===== config.mk =====
export PLATFORM = ihp-sg13g2
export DESIGN_NAME = mu0_io_responder_flat
export DESIGN_NICKNAME = d
export VERILOG_FILES = /design/src/rtl/mu0_io_pkg.sv /design/src/rtl/mu0_io_if.sv /design/src/rtl/mu0_io_fifo.sv /design/src/rtl/mu0_io_responder.sv /design/src/flat_wrapper.sv
export SDC_FILE = /design/constraint.sdc
export NUM_CORES = 1
export LEC_CHECK = 0
export BUFFER_PORTS_ARGS = -buffer_cell sg13g2_buf_2
export CAP_MARGIN = 20
export CORE_AREA = 20 20 183 121
export DETAILED_ROUTE_END_ITERATION = 8
export DIE_AREA = 0 0 203 141
export GPL_ROUTABILITY_DRIVEN = 0
export PLACE_DENSITY = 0.69
export SETUP_SLACK_MARGIN = 0.05
export SKIP_CTS_REPAIR_TIMING = 1
export SLEW_MARGIN = 20
export SYNTH_ARGS = -nofsm -noshare
export SYNTH_HDL_FRONTEND = slang
export SYNTH_SLANG_ARGS = --single-unit

===== constraint.sdc =====
create_clock -name Clk -period 2 [get_ports Clk]
set_input_delay 0.4 -clock Clk [delete_from_list [all_inputs] [get_ports Clk]]
set_output_delay 0.4 -clock Clk [all_outputs]
set_load 0.1 [all_outputs]

===== src/rtl/mu0_io_pkg.sv =====
//------------------------------------------------------------------------------
// Module : mu0_io_pkg
// Brief  : Register map, STATUS layout and window width for the MU0 I/O responder.
// Rev    : 1.0
//------------------------------------------------------------------------------
`default_nettype none

package mu0_io_pkg;

  localparam int WIN_W = 8;

  localparam logic [3:0] OFF_TXDATA = 4'd0;
  localparam logic [3:0] OFF_STATUS = 4'd1;
  localparam logic [3:0] OFF_RXDATA = 4'd2;
  localparam logic [3:0] OFF_TIMER  = 4'd3;

  localparam int ST_TX_FULL      = 0;
  localparam int ST_TX_EMPTY     = 1;
  localparam int ST_RX_VALID     = 2;
  localparam int ST_RX_OVERRUN   = 3;
  localparam int ST_TX_OVERFLOW  = 4;
  localparam int ST_TX_COUNT_LSB = 8;

  typedef struct packed {
    logic [3:0] zero;
    logic [3:0] tx_count;
    logic [2:0] rsvd;
    logic       tx_overflow;
    logic       rx_overrun;
    logic       rx_valid;
    logic       tx_empty;
    logic       tx_full;
  } status_t;

endpackage

`default_nettype wire


===== src/rtl/mu0_io_if.sv =====
//------------------------------------------------------------------------------
// Module : mu0_io_if
// Brief  : MU0 memory-bus signals seen by a memory-mapped responder.
// Rev    : 1.0
//------------------------------------------------------------------------------
`default_nettype none

interface mu0_io_if;
  logic [11:0] Address;
  logic        Rd;
  logic        Wr;
  logic [15:0] Data_out;
  logic [15:0] Data_in;
  logic        Sel;

  modport master (output Address, Rd, Wr, Data_out, input Data_in, Sel);
  modport slave  (input Address, Rd, Wr, Data_out, output Data_in, Sel);
endinterface

`default_nettype wire


===== src/rtl/mu0_io_fifo.sv =====
//------------------------------------------------------------------------------
// Module : mu0_io_fifo
// Brief  : Synchronous FIFO; a push into a full FIFO is accepted only alongside a pop.
// Rev    : 1.0
//------------------------------------------------------------------------------
`default_nettype none

module mu0_io_fifo #(
  parameter int DATA_W = 16,
  parameter int DEPTH  = 4
) (
  input  wire logic                     Clk,
  input  wire logic                     Reset,
  input  wire logic                     push_i,
  input  wire logic                     pop_i,
  input  wire logic [DATA_W-1:0]        data_i,
  output logic      [DATA_W-1:0]        data_o,
  output logic                          full_o,
  output logic                          empty_o,
  output logic      [$clog2(DEPTH):0]   count_o
);

  localparam int AW = $clog2(DEPTH);

  logic [DATA_W-1:0] mem_q [DEPTH];
  logic [AW-1:0]     wr_ptr_q, wr_ptr_d;
  logic [AW-1:0]     rd_ptr_q, rd_ptr_d;
  logic [AW:0]       count_q, count_d;
  logic              push_ok, pop_ok;

  assign empty_o = (count_q == '0);
  assign full_o  = (count_q == (AW+1)'(DEPTH));
  assign count_o = count_q;
  assign pop_ok  = pop_i & ~empty_o;
  assign push_ok = push_i & (~full_o | pop_ok);

  // Empty head reads as zero so the stream output is clean after reset.
  assign data_o = empty_o ? '0 : mem_q[rd_ptr_q];

  always_comb begin
    wr_ptr_d = push_ok ? wr_ptr_q + 1'b1 : wr_ptr_q;
    rd_ptr_d = pop_ok  ? rd_ptr_q + 1'b1 : rd_ptr_q;
    count_d  = count_q;
    case ({push_ok, pop_ok})
      2'b10:   count_d = count_q + 1'b1;
      2'b01:   count_d = count_q - 1'b1;
      default: count_d = count_q;
    endcase
  end

  always_ff @(posedge Clk or posedge Reset) begin
    if (Reset) begin
      wr_ptr_q <= '0;
      rd_ptr_q <= '0;
      count_q  <= '0;
    end else begin
      wr_ptr_q <= wr_ptr_d;
      rd_ptr_q <= rd_ptr_d;
      count_q  <= count_d;
    end
  end

  always_ff @(posedge Clk) begin
    if (push_ok) mem_q[wr_ptr_q] <= data_i;
  end

endmodule

`default_nettype wire


===== src/rtl/mu0_io_responder.sv =====
//------------------------------------------------------------------------------
// Module : mu0_io_responder
// Brief  : MU0 bus peripheral: TX FIFO, RX holding register, optional timer (MU0_IO_TIMER_EN).
// Rev    : 1.0
//------------------------------------------------------------------------------
`default_nettype none

module mu0_io_responder
  import mu0_io_pkg::*;
#(
  parameter logic [11:0] BASE_ADDR  = 12'hFF0,
  parameter int          FIFO_DEPTH = 4
) (
  input  wire logic        Clk,
  input  wire logic        Reset,
  mu0_io_if.slave          bus,
  output logic      [15:0] Tx_data,
  output logic             Tx_valid,
  input  wire logic        Tx_ready,
  input  wire logic [15:0] Rx_data,
  input  wire logic        Rx_strobe
);

  localparam int CW = $clog2(FIFO_DEPTH) + 1;

  logic          hit, wr_en, rd_en;
  logic [3:0]    off;
  logic          tx_push, tx_pop, tx_full, tx_empty;
  logic [CW-1:0] tx_count;
  logic          rx_read, overrun_evt;
  status_t       status;
  logic [15:0]   rd_data;

  logic [15:0]   rx_reg_q, rx_reg_d;
  logic          rx_valid_q, rx_valid_d;
  logic          rx_overrun_q, rx_overrun_d;
  logic          tx_overflow_q, tx_overflow_d;

  assign hit   = (bus.Address[11 -: WIN_W] == BASE_ADDR[11 -: WIN_W]);
  assign off   = bus.Address[3:0];
  // Rd together with Wr is a write only.
  assign wr_en = bus.Wr & hit;
  assign rd_en = bus.Rd & ~bus.Wr & hit;

  assign bus.Sel     = (bus.Rd | bus.Wr) & hit;
  assign bus.Data_in = rd_data;

  assign tx_push  = wr_en & (off == OFF_TXDATA);
  assign tx_pop   = Tx_valid & Tx_ready;
  assign Tx_valid = ~tx_empty;

  mu0_io_fifo #(.DATA_W(16), .DEPTH(FIFO_DEPTH)) u_fifo (
    .Clk     (Clk),
    .Reset   (Reset),
    .push_i  (tx_push),
    .pop_i   (tx_pop),
    .data_i  (bus.Data_out),
    .data_o  (Tx_data),
    .full_o  (tx_full),
    .empty_o (tx_empty),
    .count_o (tx_count)
  );

  assign rx_read     = rd_en & (off == OFF_RXDATA);
  assign overrun_evt = Rx_strobe & rx_valid_q & ~rx_read;

  // Set events win over a simultaneous write-1-to-clear.
  always_comb begin
    rx_reg_d      = Rx_strobe ? Rx_data : rx_reg_q;
    rx_valid_d    = Rx_strobe ? 1'b1 : (rx_read ? 1'b0 : rx_valid_q);
    rx_overrun_d  = overrun_evt |
                    (rx_overrun_q & ~(wr_en & (off == OFF_STATUS) & bus.Data_out[ST_RX_OVERRUN]));
    tx_overflow_d = (tx_push & tx_full & ~tx_pop) |
                    (tx_overflow_q & ~(wr_en & (off == OFF_STATUS) & bus.Data_out[ST_TX_OVERFLOW]));
  end

  always_ff @(posedge Clk or posedge Reset) begin
    if (Reset) begin
      rx_reg_q      <= '0;
      rx_valid_q    <= 1'b0;
      rx_overrun_q  <= 1'b0;
      tx_overflow_q <= 1'b0;
    end else begin
      rx_reg_q      <= rx_reg_d;
      rx_valid_q    <= rx_valid_d;
      rx_overrun_q  <= rx_overrun_d;
      tx_overflow_q <= tx_overflow_d;
    end
  end

`ifdef MU0_IO_TIMER_EN
  logic [15:0] timer_q, timer_d;

  assign timer_d = (wr_en && off == OFF_TIMER) ? bus.Data_out : timer_q + 16'd1;

  always_ff @(posedge Clk or posedge Reset) begin
    if (Reset) timer_q <= '0;
    else       timer_q <= timer_d;
  end
`endif

  always_comb begin
    status             = '0;
    status.tx_full     = tx_full;
    status.tx_empty    = tx_empty;
    status.rx_valid    = rx_valid_q;
    status.rx_overrun  = rx_overrun_q;
    status.tx_overflow = tx_overflow_q;
    status.tx_count    = 4'(tx_count);
  end

  always_comb begin
    rd_data = '0;
    if (rd_en) begin
      case (off)
        OFF_STATUS: rd_data = status;
        OFF_RXDATA: rd_data = rx_reg_q;
`ifdef MU0_IO_TIMER_EN
        OFF_TIMER:  rd_data = timer_q;
`endif
        default:    rd_data = '0;
      endcase
    end
  end

endmodule

`default_nettype wire


===== src/flat_wrapper.sv =====
// flat-port wrapper written by rule: the top's interface ports become plain ports
module mu0_io_responder_flat import mu0_io_pkg::*;
#(
  parameter logic [11:0] BASE_ADDR  = 12'hFF0,
  parameter int          FIFO_DEPTH = 4
)
  (Clk, Reset, Tx_data, Tx_valid, Tx_ready, Rx_data, Rx_strobe, bus_Address, bus_Rd, bus_Wr, bus_Data_out, bus_Data_in, bus_Sel);
  mu0_io_if bus_i ();
  input  wire logic Clk;
  input  wire logic Reset;
  output logic      [15:0] Tx_data;
  output logic Tx_valid;
  input  wire logic Tx_ready;
  input  wire logic [15:0] Rx_data;
  input  wire logic Rx_strobe;
  input wire logic [$bits(bus_i.Address)-1:0] bus_Address;
  input wire logic [$bits(bus_i.Rd)-1:0] bus_Rd;
  input wire logic [$bits(bus_i.Wr)-1:0] bus_Wr;
  input wire logic [$bits(bus_i.Data_out)-1:0] bus_Data_out;
  output wire logic [$bits(bus_i.Data_in)-1:0] bus_Data_in;
  output wire logic [$bits(bus_i.Sel)-1:0] bus_Sel;
  assign bus_i.Address = bus_Address;
  assign bus_i.Rd = bus_Rd;
  assign bus_i.Wr = bus_Wr;
  assign bus_i.Data_out = bus_Data_out;
  assign bus_Data_in = bus_i.Data_in;
  assign bus_Sel = bus_i.Sel;
  mu0_io_responder #(.BASE_ADDR(BASE_ADDR), .FIFO_DEPTH(FIFO_DEPTH)) u_core (.Clk(Clk), .Reset(Reset), .bus(bus_i), .Tx_data(Tx_data), .Tx_valid(Tx_valid), .Tx_ready(Tx_ready), .Rx_data(Rx_data), .Rx_strobe(Rx_strobe));
endmodule

==> flow_summary.yaml, run 1 <==
logic_synthesis:
  synth_area_per_cell_um2: 24.5
  yosys.area.top_type: "dfrbpq_1"
  synth_seq_cells: 90
  yosys.area.top_type_share_pct: 56.6
  seq_area_frac_synth_pct: 56.6
  synth_cell_types: 30
  synth_comb_area_leader: "multiplexers"
  yosys-top-cells-count: "dfrbpq_1, mux2_1, inv_1"
  synth-xor-area-share_pct: 0.745
  synth-simple-area-share_pct: 8.64
  synth_compound_area_share_pct: 2.74
  synth_most_common_cell: "dfrbpq_1"
  ys.flop_type: "dfrbpq_1"
  synthCells: 318
  synthesis.area_um2: 7790
  yosys_warnings: 1
  muxShareOfSynthArea_pct: 26.5
  synth_area_leaders: "dfrbpq_1, mux2_1, mux4_1, buf_8, nor2b_1"
floorplan:
  core.rowCount: 26
  initial_core_util_pct: 48.7
  core-area_um2: 16000
  io_pins: 84
  die-area_um2: 28600
  nWellTaps: 0
  die_w_um: 203
  die_h_um: 141
clock_tree:
  numClockSinks: 90
  clock_latency_ns: 0.30
  clk_pin_slew_worst_paths_ns: 0.03
  clockBufferDepth: 2
  cts_tree: "built"
  h-tree-depth: 4
  cts_root_buf: "buf_8"
  cts_buffers: 17
worst_setup_path:
  max_stage_delay_ns: 0.20
  cp_cell_sequence: "buf_2 -> and4_1 -> nand2_2 -> nor4_2 -> buf_2 -> buf_1 -> a22oi_1 -> inv_1 -> buf_16"
  crit_slowest_cell: "and4_1"
  worstPathRequired_ns: 1.60
  worstSetupStartpointType: "primary input"
  crit_type: "primary input to primary output"
  cp.arrival_ns: 1.43
  cp_top_family: "buffers and inverters"
  cpMostUsedCell: "buf_2"
  timing.critical_path.fanout_max: 5
  cp_num_buf_inv: 5
  crit_path_end_kind: "primary output"
run_status:
  outcome: "finished, violations left"
  violations: "max-fanout violations"
sta:
  fin_crit_sh_pct: 91.7
  max-slew-margin-rel_pct: 87.4
  worst_pin_slew_ns: 0.315
  setup_viol: 0
  finalClockSkew_ns: 0.00747
  drv_fanout: 1
  layout_min_cycle_time_ns: 1.83
  fmax_mhz: 545
  final_hold_viol_count: 0
  hold_slack_ns: 0.293
  setup_tns_ns: 0
  maxSlewViolCount: 0
  setup_ws_ns: 0.165
  rsz0062_at_grt: "false"
place:
  dpl.hpwl_mm: 11.0
  pre_cts_slack_ns: 0.0360
  portBuffers: 83
  post-place-cells: 477
  place_area_um2: 9590
worst_hold_path:
  hold_class: "primary input to register"
global_route:
  grt_overflow_total: 0
  grtUsageTotal_pct: 6.73
  grt_pass1_vias: 3229
  antenna_found_initial: 0
  grt_pass1_wl_mm: 21.7
  grt_max_degree: 17
power_and_ir_drop:
  power_leakage_nw: 441
  finalPower_mw: 4.62
  power_density_nw_per_um2: 444
  vdd_drop_max_v: 0.00676
final_layout:
  final_cells: 502
  n_fill_cell: 735
  num_antenna_cells: 0
  fin_area_um2: 10400
  final_nets: 548
  final_util_pct: 65.0
  areaGrowthSynthToFinish_pct: 33.5
  drive_gt1_share_pct: 25.1
drt:
  drc: 0
  dr.first_iter.drc_count: 110
  wire_per_inst_um: 27.7
  drt-total-wl_mm: 13.9
  ant_nets: 0
  viasPerCell: 5.63
  dr.pass1.iters: 4
  vias: 2825
run:
  drv_cap: 0
[placed cells by master (no fill, tap or decap), drive strengths merged]
master | synthesis | final
buf | 19 | 134
dfrbpq | 90 | 90
mux2 | 80 | 80
tiehi | 1 | 64
inv | 18 | 24
mux4 | 16 | 16
nor2b | 16 | 16
a22oi | 10 | 10
and2 | 9 | 9
nand2 | 8 | 8
nor2 | 7 | 7
nand2b | 6 | 6
o21ai | 6 | 6
or2 | 4 | 4
a21oi | 4 | 4
and3 | 4 | 4
nor3 | 4 | 4
nor4 | 4 | 4
and4 | 3 | 3
xnor2 | 3 | 3
nand4 | 2 | 2
a221oi | 1 | 1
xor2 | 1 | 1
or3 | 1 | 1
nand3 | 1 | 1
[layer usage]
layer	track usage [%]	wire (um)	vias to the layer above
Metal1	-	-	1516
Metal4	0	124	0
Metal2	15.0	6950	1284
Metal5	0	0	-
Metal3	12.2	6820	25
[sequential cells by signal, summed over array words and instances, names as in the netlist]
register                flops
u_core.u_fifo.mem_q        64
u_core.tx_overflow_q        1
u_core.rx_reg_q            16
u_core.rx_overrun_q         1
u_core.u_fifo.wr_ptr_q      2
u_core.rx_valid_q           1
u_core.u_fifo.count_o       3
u_core.u_fifo.rd_ptr_q      2
[report_power, final]
group | internal (mW) | switching (mW) | total, mW
sequential | 2.47 | 0.0326 | 2.50
combinational | 0.251 | 0.110 | 0.361
clock | 1.20 | 0.552 | 1.76
total | 3.92 | 0.694 | 4.62
[final timing paths]
check | start | slack (ns) | cells after the start | end
min reg2reg | u_core.tx_overflow_q | 0.31 | 2 | u_core.tx_overflow_q
max reg2reg | u_core.u_fifo.count_o[0] | 0.58 | 6 | u_core.u_fifo.mem_q[3][1]
max | bus_Address[8] | 0.17 | 9 | bus_Data_in[1]
min in group asynchronous | Reset | 0.42 | 2 | u_core.rx_reg_q[3]
max in group asynchronous | Reset | 1.27 | 3 | u_core.rx_reg_q[12]
min | Rx_data[9] | 0.29 | 2 | u_core.rx_reg_q[9]
[cell type report]
type                            instances  area, um2  area share, %
Sequential cell                        90       4410           42.4
Tie cell                               64        464           4.47
Timing Repair Buffer                  117       1600           15.4
Clock inverter                          6       32.7          0.314
Clock buffer                           17        749           7.21
Multi-Input combinational cell        190       3040           29.2
Inverter                               18        102          0.977
[cell families after synthesis]
family | after synthesis
muxes | 96
other | 1
xor gates and xnor gates | 4
DFF | 90
AOI/OAI and AO/OA | 21
buffers and inverters | 37
and+or+nand+nor | 69
(Power assumes the default switching activity.)
==> inputs of run 2 (changes only) <==
--- a/config.mk
+++ b/config.mk
@@ -8,10 +8,12 @@
 export BUFFER_PORTS_ARGS = -buffer_cell sg13g2_buf_2
 export CAP_MARGIN = 20
 export CORE_AREA = 20 20 183 121
+export CTS_CLUSTER_SIZE = 6
 export DETAILED_ROUTE_END_ITERATION = 8
 export DIE_AREA = 0 0 203 141
 export GPL_ROUTABILITY_DRIVEN = 0
 export PLACE_DENSITY = 0.69
+export REMOVE_ABC_BUFFERS = 1
 export SETUP_SLACK_MARGIN = 0.05
 export SKIP_CTS_REPAIR_TIMING = 1
 export SLEW_MARGIN = 20
==> run 2 against run 1 <==
  * The flow still finishes with violations (max-fanout violations)
  * Maximum frequency is 1.5% lower
  * Clock skew is essentially flat
  * Final area down 2.8%
  * Sequential power barely moved
  * Cell count decreased by 1.0%
==> flow_summary.yaml, run 2 (synthesized netlist as in run 1, its figures left out) <==
power_and_ir_drop:
  p_int_mw: 3.92
  power_leakage_nw: 447
  comb_power_share_pct: 8.1
  pwr-share-seq_pct: 53.9
  vdd_drop_max_v: 0.00342
  power_density_nw_per_um2: 457
  p_switching_mw: 0.694
  p_sw_share_pct: 15.0
  pwr-share-clk_pct: 38.1
  finalPower_mw: 4.62
clock_tree:
  cts_root_buf: "buf_8"
  cts_tree: "built"
  clock_latency_ns: 0.30
  clockBufferDepth: 2
  cts_buffers: 17
  numClockSinks: 90
  h-tree-depth: 4
  clk_pin_slew_worst_paths_ns: 0.03
sta:
  setup_tns_ns: 0
  setup_viol: 0
  layout_min_cycle_time_ns: 1.86
  max-slew-margin-rel_pct: 86.5
  drv_fanout: 1
  fmax_mhz: 537
  rsz0062_at_grt: "false"
  finalClockSkew_ns: 0.00771
  maxSlewViolCount: 0
  worst_pin_slew_ns: 0.340
  fin_crit_sh_pct: 93.1
  final_hold_viol_count: 0
run_status:
  violations: "max-fanout violations"
  outcome: "finished, violations left"
worst_hold_path:
  hold_start: "Rx_data[13]"
  hold_depth: 2
  holdPathEnd: "u_core.rx_reg_q[13]"
  hold_class: "primary input to register"
global_route:
  grt_pass1_vias: 3168
  grt_max_degree: 17
  grt_overflow_total: 0
  grtUsageTotal_pct: 6.82
  antenna_found_initial: 0
  grt_pass1_wl_mm: 21.6
final_layout:
  n_fill_cell: 767
  multi_input_area_um2: 3010
  drive_gt1_share_pct: 22.9
  layout_common_cells: "dfrbpq_1, mux2_1, buf_2"
  areaGrowthSynthToFinish_pct: 29.7
  seq_area_um2: 4410
  num_antenna_cells: 0
  largest_register_ff_count: 64
  final_nets: 543
  fin_area_um2: 10100
  largest-register: "u_core.u_fifo.mem_q"
  final_common_cell: "dfrbpq_1"
drt:
  wire_per_inst_um: 28.3
  drt-total-wl_mm: 14.1
  wl_metal4_um: 47
  viasPerCell: 5.63
  wl_metal3_mm: 6.60
  vias: 2800
  dr.pass1.iters: 4
  dr.first_iter.drc_count: 127
  ant_nets: 0
  wl_metal2_mm: 7.42
  drc: 0
worst_setup_path:
  crit_type: "primary input to primary output"
  crit_slowest_cell: "and4_1"
  r2r-end: "u_core.u_fifo.mem_q[1][11]"
  cp_cell_sequence: "buf_2 -> and4_1 -> nand2_2 -> nor4_2 -> buf_8 -> buf_2 -> a22oi_1 -> inv_1 -> buf_16"
  cpMostUsedCell: "buf_2"
  r2r_start: "u_core.u_fifo.count_o[0]"
  worstSetupStartpointType: "primary input"
  reg2regPathDepth: 6
  rrSetupSlack_ns: 0.60
  crit_path_end_kind: "primary output"
  cp.arrival_ns: 1.46
  cp_top_family: "buffers and inverters"
  max_stage_delay_ns: 0.20
  worstPathRequired_ns: 1.60
  cp_num_buf_inv: 5
  timing.critical_path.fanout_max: 8
floorplan:
  initial_core_util_pct: 48.7
  die_w_um: 203
  io_pins: 84
  die-area_um2: 28600
  die_h_um: 141
  core-area_um2: 16000
  core.rowCount: 26
  nWellTaps: 0
place:
  place_area_um2: 9290
  portBuffers: 83
  dpl.hpwl_mm: 11.0
run:
  drv_cap: 0
run 2: cell count changes in the layout (fill, tap and decap cells not counted), sizes merged:
cell / previous run / this run
buf: 134 / 129
run 2: routing by layer:
layer / up-vias / global-route usage [%] / part of all wire, %
Metal2: 1275 / 15.9 / 53
Metal4: 0 / 0 / 0.33
Metal1: 1506 / - / -
Metal5: - / 0 / 0
Metal3: 19 / 11.8 / 47
run 2: how the worst max path moves through the flow:
stage	startpoint	to	slack [ns]	depth (start not counted)
floorplan	bus_Address[8]	u_core.u_fifo.mem_q[2][0]	-0.008	5
global placement	bus_Address[8]	bus_Data_in[13]	0.13	8
detailed placement	bus_Address[7]	bus_Data_in[15]	0.09	8
CTS	bus_Address[7]	bus_Data_in[15]	0.09	8
global route	bus_Address[7]	bus_Data_in[1]	0.04	9
finish	bus_Address[8]	bus_Data_in[1]	0.14	9
run 2: layout make-up:
| class | count | area share (%) |
|---|---|---|
| Sequential cell | 90 | 43.6 |
| Clock inverter | 6 | 0.323 |
| Multi-Input combinational cell | 190 | 29.8 |
| Inverter | 18 | 0.970 |
| Timing Repair Buffer | 112 | 13.2 |
| Tie cell | 64 | 4.60 |
| Clock buffer | 17 | 7.42 |
run 2: power groups by stage:
stage	sequential [mW]	clock [mW]	combinational [mW]
6_report	2.49	1.76	0.372
5_1_grt	2.49	1.85	0.390
3_3_place_gp	2.51	0	0.368
3_5_place_dp	2.51	0	0.370
4_1_cts	2.49	1.78	0.372
2_1_floorplan	2.55	0	0.249
run 2: through the flow:
stage	utilization, %	setup WS [ns]	hold slack [ns]	std cells
CTS	63.0	0.0876	0.273	497
detailed placement	58.1	0.0912	0.291	474
global route	63.2	0.0431	0.262	497
floorplan	-	-0.00790	0.268	362
finish	63.2	0.138	0.290	497
global placement	58.1	0.129	0.284	474
==> inputs of run 3 (changes only) <==
--- a/config.mk
+++ b/config.mk
@@ -8,6 +8,7 @@
 export BUFFER_PORTS_ARGS = -buffer_cell sg13g2_buf_2
 export CAP_MARGIN = 20
 export CORE_AREA = 20 20 183 121
+export CTS_BUF_LIST = sg13g2_buf_16
 export CTS_CLUSTER_SIZE = 6
 export DETAILED_ROUTE_END_ITERATION = 8
 export DIE_AREA = 0 0 203 141
==> run 3 against run 2 <==
  * Register-to-register slack is essentially flat
  * Cell count unchanged
  * The run still ends with max-fanout violations unresolved
  * Total power grew 0.72%
  * Critical endpoint unchanged
  * Global-route usage about the same
  * Utilization grew 0.14 points
  * Highest routed layer unchanged
  * Hold slack improved by 0.0082 ns
  * Combinational power is essentially flat
  * Clock power about the same
  * Largest power group unchanged
  * Critical path type unchanged
  * Flip-flop and latch count unchanged
==> flow_summary.yaml, run 3 (synthesized netlist as in run 1, its figures left out) <==
sta:
  rsz0062_at_grt: "false"
  hold_slack_ns: 0.298
  worst_pin_slew_ns: 0.340
  layout_min_cycle_time_ns: 1.86
  maxSlewViolCount: 0
  finalClockSkew_ns: 0.0104
  final_hold_viol_count: 0
  setup_ws_ns: 0.137
  setup_viol: 0
  fmax_mhz: 537
  fin_crit_sh_pct: 93.1
  setup_tns_ns: 0
  drv_fanout: 1
  max-slew-margin-rel_pct: 86.5
worst_setup_path:
  crit_type: "primary input to primary output"
  timing.critical_path.fanout_max: 8
  worstPathRequired_ns: 1.60
  endpoint: "bus_Data_in[1]"
  cp.arrival_ns: 1.46
  r2r_start: "u_core.u_fifo.count_o[0]"
  r2r-end: "u_core.u_fifo.mem_q[1][11]"
  worstSetupStartpointType: "primary input"
  rrSetupSlack_ns: 0.60
  startpoint: "bus_Address[8]"
  reg2regPathDepth: 6
  crit_path_end_kind: "primary output"
floorplan:
  core-area_um2: 16000
  die_w_um: 203
  die_h_um: 141
  io_pins: 84
  nWellTaps: 0
  core.rowCount: 26
  die-area_um2: 28600
  initial_core_util_pct: 48.7
global_route:
  grt_use_metal2_pct: 16.2
  antenna_found_initial: 0
  grt_pass1_wl_mm: 21.6
  grt-busiest-layer: "Metal2"
  metal3_usage_pct: 11.6
  grt_max_degree: 17
  metal4_usage_pct: 0
  grt_overflow_total: 0
  grtUsageTotal_pct: 6.80
  grt_pass1_vias: 3173
place:
  dpl.hpwl_mm: 11.0
  place_area_um2: 9290
  portBuffers: 83
  post-place-cells: 474
  pre_cts_slack_ns: 0.0912
power_and_ir_drop:
  power_density_nw_per_um2: 459
  power_leakage_nw: 447
  finalPower_mw: 4.65
  vdd_drop_max_v: 0.00342
clock_tree:
  cts_tree: "built"
  numClockSinks: 90
  cts_root_buf: "buf_16"
  clock_latency_ns: 0.22
  clk_pin_slew_worst_paths_ns: 0.02
  clockBufferDepth: 2
  cts_buffers: 17
  h-tree-depth: 4
drt:
  wire_per_inst_um: 28.3
  drt-total-wl_mm: 14.1
  ant_nets: 0
  viasPerCell: 5.61
  dr.first_iter.drc_count: 117
  dr.pass1.iters: 4
  drc: 0
  vias: 2786
final_layout:
  num_antenna_cells: 0
  largest_register_ff_count: 64
  layout_common_cells: "dfrbpq_1, mux2_1, buf_2"
  areaGrowthSynthToFinish_pct: 30.0
  final_nets: 543
  fin_area_um2: 10100
  final_util_pct: 63.3
  final_cells: 497
  drive_gt1_share_pct: 22.9
  final_common_cell: "dfrbpq_1"
  largest-register: "u_core.u_fifo.mem_q"
worst_hold_path:
  hold_class: "register to register"
run_status:
  violations: "max-fanout violations"
  outcome: "finished, violations left"
run:
  drv_cap: 0
[run 3: changes by cell type in the layout (fill, tap and decap cells not counted)]
| cell | previous run | this run |
|---|---|---|
| buf_16 | 24 | 25 |
| buf_8 | 4 | 3 |
[run 3: layer usage]
| layer | wire length [um] | vias up |
|---|---|---|
| Metal5 | 0 | - |
| Metal4 | 76 | 0 |
| Metal3 | 6540 | 23 |
| Metal2 | 7450 | 1257 |
| Metal1 | - | 1506 |
[run 3: final cells by class]
class	count	area, um2
Sequential cell	90	4410
Inverter	18	98.0
Tie cell	64	464
Clock buffer	17	771
Fill cell	764	5870
Clock inverter	6	32.7
Multi-Input combinational cell	190	3010
Timing Repair Buffer	112	1340
[run 3: how the worst min path moves through the flow]
| stage | startpoint | end | slack, ns | cells after the start |
|---|---|---|---|---|
| after floorplan | u_core.tx_overflow_q | u_core.tx_overflow_q | 0.27 | 2 |
| after global placement | u_core.tx_overflow_q | u_core.tx_overflow_q | 0.28 | 2 |
| after detailed placement | u_core.rx_overrun_q | u_core.rx_overrun_q | 0.29 | 2 |
| after CTS | u_core.rx_overrun_q | u_core.rx_overrun_q | 0.30 | 2 |
| after global routing | u_core.rx_overrun_q | u_core.rx_overrun_q | 0.32 | 2 |
| final | u_core.rx_overrun_q | u_core.rx_overrun_q | 0.30 | 2 |
[run 3: worst max-delay path, stage by stage]
cell	delay (ns)
buf_2	0.05
and4_1	0.20
nand2_2	0.09
nor4_2	0.18
buf_8	0.13
buf_2	0.11
a22oi_1	0.08
inv_1	0.10
buf_16	0.11
[run 3: report_power, final]
group	internal (mW)	switching [mW]
logic	0.250	0.121
registers	2.47	0.0202
clock network	1.23	0.555
